$ cat src/rtl/if_stage_pkg.sv
// if_stage_pkg: shared fetch-stage types and constants (FSM states, NOP word, reset PC, opcodes, opcode helper)
package if_stage_pkg;
  typedef enum logic [1:0] {BOOT, RUN, HALT} state_t;
  localparam logic [31:0] NOP_INSTR = 32'h0000_0000;
  localparam logic [31:0] DEFAULT_RESET_PC = 32'h0000_0000;
  localparam logic [5:0] OP_HALT = 6'h3F;
  function automatic logic [5:0] opcode(input logic [31:0] w);
    return w[31:26];
  endfunction
endpackage

$ cat src/rtl/if_stage_if_id_reg.sv
// if_id_reg: IF/ID register; clk/reset(active-low sync), load captures instr+next_addr as valid, bubble clears, else hold
module if_id_reg import if_stage_pkg::*; (
  input  logic        clk,
  input  logic        reset,
  input  logic        load,
  input  logic        bubble,
  input  logic [31:0] instr,
  input  logic [31:0] next_addr,
  output logic [31:0] instruction,
  output logic [31:0] next_address,
  output logic        valid
);
  always_ff @(posedge clk) begin
    if (!reset || bubble) begin
      instruction  <= NOP_INSTR;
      next_address <= 32'h0;
      valid        <= 1'b0;
    end else if (load) begin
      instruction  <= instr;
      next_address <= next_addr;
      valid        <= 1'b1;
    end
  end
endmodule

$ cat src/rtl/if_stage.sv
// if_stage: PC, next-PC mux and BOOT/RUN/HALT FSM feeding IF/ID; in: clk, reset(active-low sync), instr_mem_data, stall, branch/jump + targets; out: instr_mem_addr, IF/ID word/next/fields/valid, halted
module if_stage import if_stage_pkg::*; #(
  parameter logic [31:0] RESET_PC    = DEFAULT_RESET_PC,
  parameter logic [5:0]  HALT_OPCODE = OP_HALT
) (
  input  logic        clk,
  input  logic        reset,
  output logic [31:0] instr_mem_addr,
  input  logic [31:0] instr_mem_data,
  input  logic        stall,
  input  logic        branch_taken,
  input  logic [31:0] branch_target,
  input  logic        jump,
  input  logic [31:0] jump_target,
  output logic [31:0] supposed_next_address_if_id,
  output logic [31:0] instruction_if_id,
  output logic [4:0]  next_instruction_20_16_if_id,
  output logic [4:0]  next_instruction_15_11_if_id,
  output logic        valid_if_id,
  output logic        halted
);
  state_t state, state_n;
  logic [31:0] pc, pc_n, target, pc_plus4;
  logic redirect, is_halt, load, bubble;
  always_comb begin
    redirect = branch_taken || jump;
    target   = branch_taken ? branch_target : jump_target;
    pc_plus4 = pc + 32'd4;
    is_halt  = opcode(instr_mem_data) == HALT_OPCODE;
    pc_n     = (state != BOOT && redirect) ? target :
               (state == RUN && !stall && !is_halt) ? pc_plus4 : pc;
    state_n  = state == BOOT ? RUN :
               state == RUN  ? ((!redirect && !stall && is_halt) ? HALT : RUN) :
               (redirect ? RUN : HALT);
    bubble   = state != RUN || redirect || (!stall && is_halt);
    load     = state == RUN && !redirect && !stall && !is_halt;
  end
  always_ff @(posedge clk) begin
    if (!reset) begin
      state <= BOOT;
      pc    <= RESET_PC;
    end else begin
      state <= state_n;
      pc    <= pc_n;
    end
  end
  assign instr_mem_addr               = pc;
  assign halted                       = state == HALT;
  assign next_instruction_20_16_if_id = instruction_if_id[20:16];
  assign next_instruction_15_11_if_id = instruction_if_id[15:11];
  if_id_reg u_if_id (
    .clk          (clk),
    .reset        (reset),
    .load         (load),
    .bubble       (bubble),
    .instr        (instr_mem_data),
    .next_addr    (pc_plus4),
    .instruction  (instruction_if_id),
    .next_address (supposed_next_address_if_id),
    .valid        (valid_if_id)
  );
endmodule
$ cat config.mk
export PLATFORM = asap7
export DESIGN_NAME = if_stage
export DESIGN_NICKNAME = d
export VERILOG_FILES = /design/src/rtl/if_stage_pkg.sv /design/src/rtl/if_stage_if_id_reg.sv /design/src/rtl/if_stage.sv
export SDC_FILE = /design/constraint.sdc
export NUM_CORES = 1
export LEC_CHECK = 0
export BUFFER_PORTS_ARGS = -buffer_cell BUFx2_ASAP7_75t_R
export CORE_MARGIN = 1.5
export CORE_UTILIZATION = 53
export CORNER = WC
export CTS_CLUSTER_SIZE = 16
export DETAILED_ROUTE_END_ITERATION = 12
export GPL_TIMING_DRIVEN = 0
export PLACE_DENSITY = 0.83
export SLEW_MARGIN = 20
export SYNTH_ARGS = -nofsm -noshare
export SYNTH_HDL_FRONTEND = slang
export SYNTH_SLANG_ARGS = --single-unit
$ cat constraint.sdc
# times in ps, capacitances in fF
create_clock -name clk -period 1065 [get_ports clk]
set_input_delay 53.25 -clock clk [delete_from_list [all_inputs] [get_ports clk]]
set_output_delay 53.25 -clock clk [all_outputs]
set_load 1 [all_outputs]
# Yosys cells after proc, flatten, opt, wreduce, memory -nomap -nowiden
# Index checks and enable logic that the tools add are counted.
[classes]
n_addsub = 1
eq_ne = 4
muxes = 7
n_bitwise = 1
n_reduce_logical = 21
[ops]
columns = ["cell", "n"]
rows = [
  ["32-bit 2-to-1 mux", 3],
  ["32-bit by 3-bit adder with 32-bit output (second input constant)", 1],
  ["1-bit logical AND", 9],
  ["6-bit equality test (second input constant)", 1],
  ["2-bit 2-to-1 mux", 3],
  ["1-bit zero test", 4],
  ["1-bit logical OR", 4],
  ["2-bit nonzero test", 2],
  ["2-bit by 1-bit equality test with 1-bit output (second input constant)", 1],
  ["2-bit equality test (second input constant)", 1],
  ["2-bit zero test", 1],
  ["2-bit by 1-bit inequality test with 1-bit output (second input constant)", 1],
  ["2-bit OR reduction", 1],
  ["1-bit 2-to-1 mux", 1],
  ["1-bit inverter", 1],
]
[totals]
reg_bits = 99
input_bits = 101
out_inout_bits = 108
elab_cells = 40

# Logic depth before layout (Yosys ltp)
[depth]
depth_word = 7
mapped_depth = 8
mapped_depth_nobuf = 5

# Modules after synthesis
# Synthesis repeated with hierarchy kept, for this count alone.
[hier_totals]
hier_cells = 811
area_unflattened_um2 = 99.086
[by_module_without_submodules]
columns = ["mod", "n_inst", "cells_each", "area_each_um2", "seq_area_each_um2"]
rows = [
  ["if_id_reg", 1, 417, 55.958, 18.954],
  ["if_stage", 1, 394, 43.128, 9.914],
]

# Least setup slack after synthesis
# Ideal clock, no wire load.
[synth_path]
path_type = "register -> register"
from = "register pc[2] (netlist: instr_mem_addr[2])"
to = "register pc[20] (netlist: instr_mem_addr[20])"
setup_time_ps = 7.9
arrival_time_ps = 463.8
t_required_ps = 1057.1
path_slack_ps = 593.3
path_stages_with_launch = 8
path_buffers = 2
period_less_slack_ps = 471.7
path_cell_list = "DFFHQNx1 OR5x1 OR4x1 BUFx6f OA211x2 OR4x1 OA211x2 BUFx6f"
[synth_between]
elab_chain_len = 3
[synth_rtl]
columns = ["element", "line_no", "source"]
rows = [
  ["start, declared", "if_stage.sv:23", "logic [31:0] pc, pc_n, target, pc_plus4;"],
  ["start signal, assigned", "if_stage.sv:44", "pc <= pc_n;"],
  ["32-bit by 3-bit adder with 32-bit output", "if_stage.sv:28", "pc_plus4 = pc + 32'd4;"],
  ["32-bit 2-to-1 mux", "if_stage.sv:31", "(state == RUN && !stall && !is_halt) ? pc_plus4 : pc;"],
  ["32-bit 2-to-1 mux", "if_stage.sv:30", "pc_n = (state != BOOT && redirect) ? target :"],
]
# Every way passes these cells. The select of a mux whose other input is x is not followed.
# A chain may end at the register's enable or synchronous reset.

# Worst setup path after layout
[layout_path]
from = "register pc[2] (netlist: instr_mem_addr[2])"
to = "register pc[26] (netlist: instr_mem_addr[26])"
# Same word-level chain as after synthesis.

==> results by group <==
CTS
  • Setup bufs post-CTS: 0
  • Root Driver: BUFx4
  • CTS tree: built
  • Clk slew on worst S/H paths: 41 ps
  • CTS resizes: 0
  • H-tree depth: 3
  • Clock sinks: 99
  • Max clock buf depth: 2
  • Worst-Skew Late Latency: 98 ps
  • Hold_buf cts: 27
  • CTS Buf Count: 9

Timing
  • Final period util: 0.474
  • Final slew viol count: 0
  • Slew headroom: 0.612
  • Clk_skew: 7.70 ps
  • TNS Setup: 0 ps
  • Hold Violations, Final: 0
  • RSZ-0062 raised after global routing: false
  • Tightest Pin Transition: 124 ps
  • Final Critical Period: 504 ps
  • Hold WS: 6.21 ps
  • Fmax: 1980 MHz
  • Final Setup Violations: 0

Placement
  • GPL Wtd Cong: 0.582
  • Cell area after placement: 98.3 um^2
  • Buffers on Ports: 208
  • DP HPWL: 1760 um

Detailed routing
  • DRT iter0 DRCs: 160
  • Vias per cell: 6.95
  • M3 wire len: 987 um
  • M4 wire len: 355 um
  • Final Routed Wirelength: 2250 um
  • Remaining antenna violation count after routing: 0
  • M2 WL: 788 um
  • DR vias: 7038
  • Drc violations: 0
  • Routed len/inst: 2.22 um
  • Drt pass-1 iters: 4

Final layout
  • Reg area: 28.9 um^2
  • Share of cells above drive strength 1: 0.565
  • Final Instance Area: 102 um^2
  • P&R area growth vs syn: 26.7%
  • Commonest non-fill, non-tap cell in the layout: BUFx2
  • Number of fill cells in the layout: 839
  • # diodes: 0
  • Commonest non-fill, non-tap cells in the layout: 316 x BUFx2, 106 x INVx1, 99 x DFFHQNx1
  • Multi-input logic area: 40.4 um^2
  • Fin nets: 1018

Setup path
  • Worst Path Max Fanout: 10
  • Required @ worst endpoint: 1163 ps
  • Setup crit end kind: flip-flop
  • Critical path class: flip-flop to flip-flop
  • CP startpoint kind: flip-flop
  • RR Startpoint: instr_mem_addr[2]
  • CP arrival: 602 ps
  • Critical Path Source: instr_mem_addr[2]

Global routing
  • Global Route Usage Sum: 0.113
  • Overflow after GRT: 0
  • First-pass GRT wire length: 3290 um
  • Vias in the first global route: 6368
  • Largest net degree at the start of global routing: 16

Worst hold path
  • Hold Crit Start: jump
  • HP Class: input port to flip-flop

Synth
  • Syn. warnings: 1
  • Netlist cell types: 30
  • Register area share after synthesis: 0.359
  • Netlist Area Pre-Place: 80.5 um^2
  • Syn nets: 772
  • Post-Syn Instances: 671
  • Seq cells post-synth: 99
  • Syn Area/Cell: 0.120 um^2

Run status
  • Status: complete, no violations

Die
  • Core ar.: 149 um^2
  • Starting density of the core: 0.540
  • Die Y-Extent: 15.3 um
  • Die area: 235 um^2
  • I/O pin cnt: 209
  • Num rows: 45
  • Die width: 15.3 um

Pwr
  • Static Leak: 1410 nW
  • Peak supply drop: 656 uV
  • Final Total Pwr: 0.180 mW
  • Power per Cell Area: 1770 nW/um^2

Job
  • MaxCap Viol Count: 0
[final timing paths]
path / end / slack (ps) / cells after the start
max: instr_mem_addr[26] / 561 / 8
min: state[1] / 6 / 4
max reg2reg: instr_mem_addr[26] / 561 / 8
min reg2reg: u_if_id.next_address[1] / 86 / 1
[worst max-delay path, cell delays in order (launching register included)]
cell and delay, ps:
DFFHQNx1 118, OR5x1 94, BUFx6f 45, OR3x1 44, BUFx3 41, OA21x2 39, AO221x1 42, OA211x2 53
BUFx3 28
[final cells by class]
class                           instances  share of cell area
Buffer                                 86              0.0645
Clock buffer                           14              0.0147
Clock inverter                          2             0.00200
Inverter                              106              0.0455
Multi-Input combinational cell        380               0.396
Sequential cell                        99               0.283
Tap cell                               90              0.0257
Timing Repair Buffer                  235               0.168
[state kept, by name, summed over array words and instances, names as in the netlist]
name                  count
u_if_id.valid             1
instr_mem_addr           32
u_if_id.next_address     32
u_if_id.instruction      32
state                     2
[logic make-up after synthesis]
logic type	share of synthesized area
simple gates	0.158
buf+inv	0.139
flops	0.359
xor+xnor	0.0219
compound gates	0.322
[cell usage after synthesis, drive strengths merged]
cell type	count	share of area
AND2	43	0.047
AND3	12	0.013
AND4	4	0.0051
AND5	1	0.0014
AO21	52	0.057
AO22	2	0.0033
AO221	7	0.013
AO32	7	0.010
AOI21	9	0.013
AOI211	2	0.0043
AOI221	14	0.036
BUF	86	0.082
DFFHQN	99	0.36
INV	106	0.058
NAND2	12	0.013
NOR2	8	0.0087
NOR3	3	0.0060
OA21	80	0.10
OA211	37	0.054
OA31	1	0.0027
OAI21	20	0.029
OR2	12	0.013
OR3	23	0.025
OR4	19	0.024
OR5	1	0.0014
XNOR2	10	0.020
XOR2	1	0.0020
[power breakdown]
part / switching (mW) / internal (mW) / leakage, nW
combinational: 0.0170 / 0.0204 / 1120
clock: 0.0285 / 0.0201 / 28.3
sequential: 0.00333 / 0.0898 / 258
[layer usage]
| layer | GRT usage | share of wire |
|---|---|---|
| M3 | 0.214 | 0.44 |
| M5 | 0.0414 | 0.051 |
| M6 | 0 | 0.0013 |
| M7 | 0 | 0 |
| M2 | 0.253 | 0.35 |
| M4 | 0.0457 | 0.16 |
[per-stage QoR]
step | cells | setup WS (ps) | utilization
after floorplan | 671 | 593 | -
after global placement | 969 | 571 | 0.660
after detailed placement | 969 | 569 | 0.660
after CTS | 1012 | 562 | 0.684
after global routing | 1012 | 549 | 0.684
final | 1012 | 561 | 0.684
No activity file was read; power rests on OpenSTA's default activity.
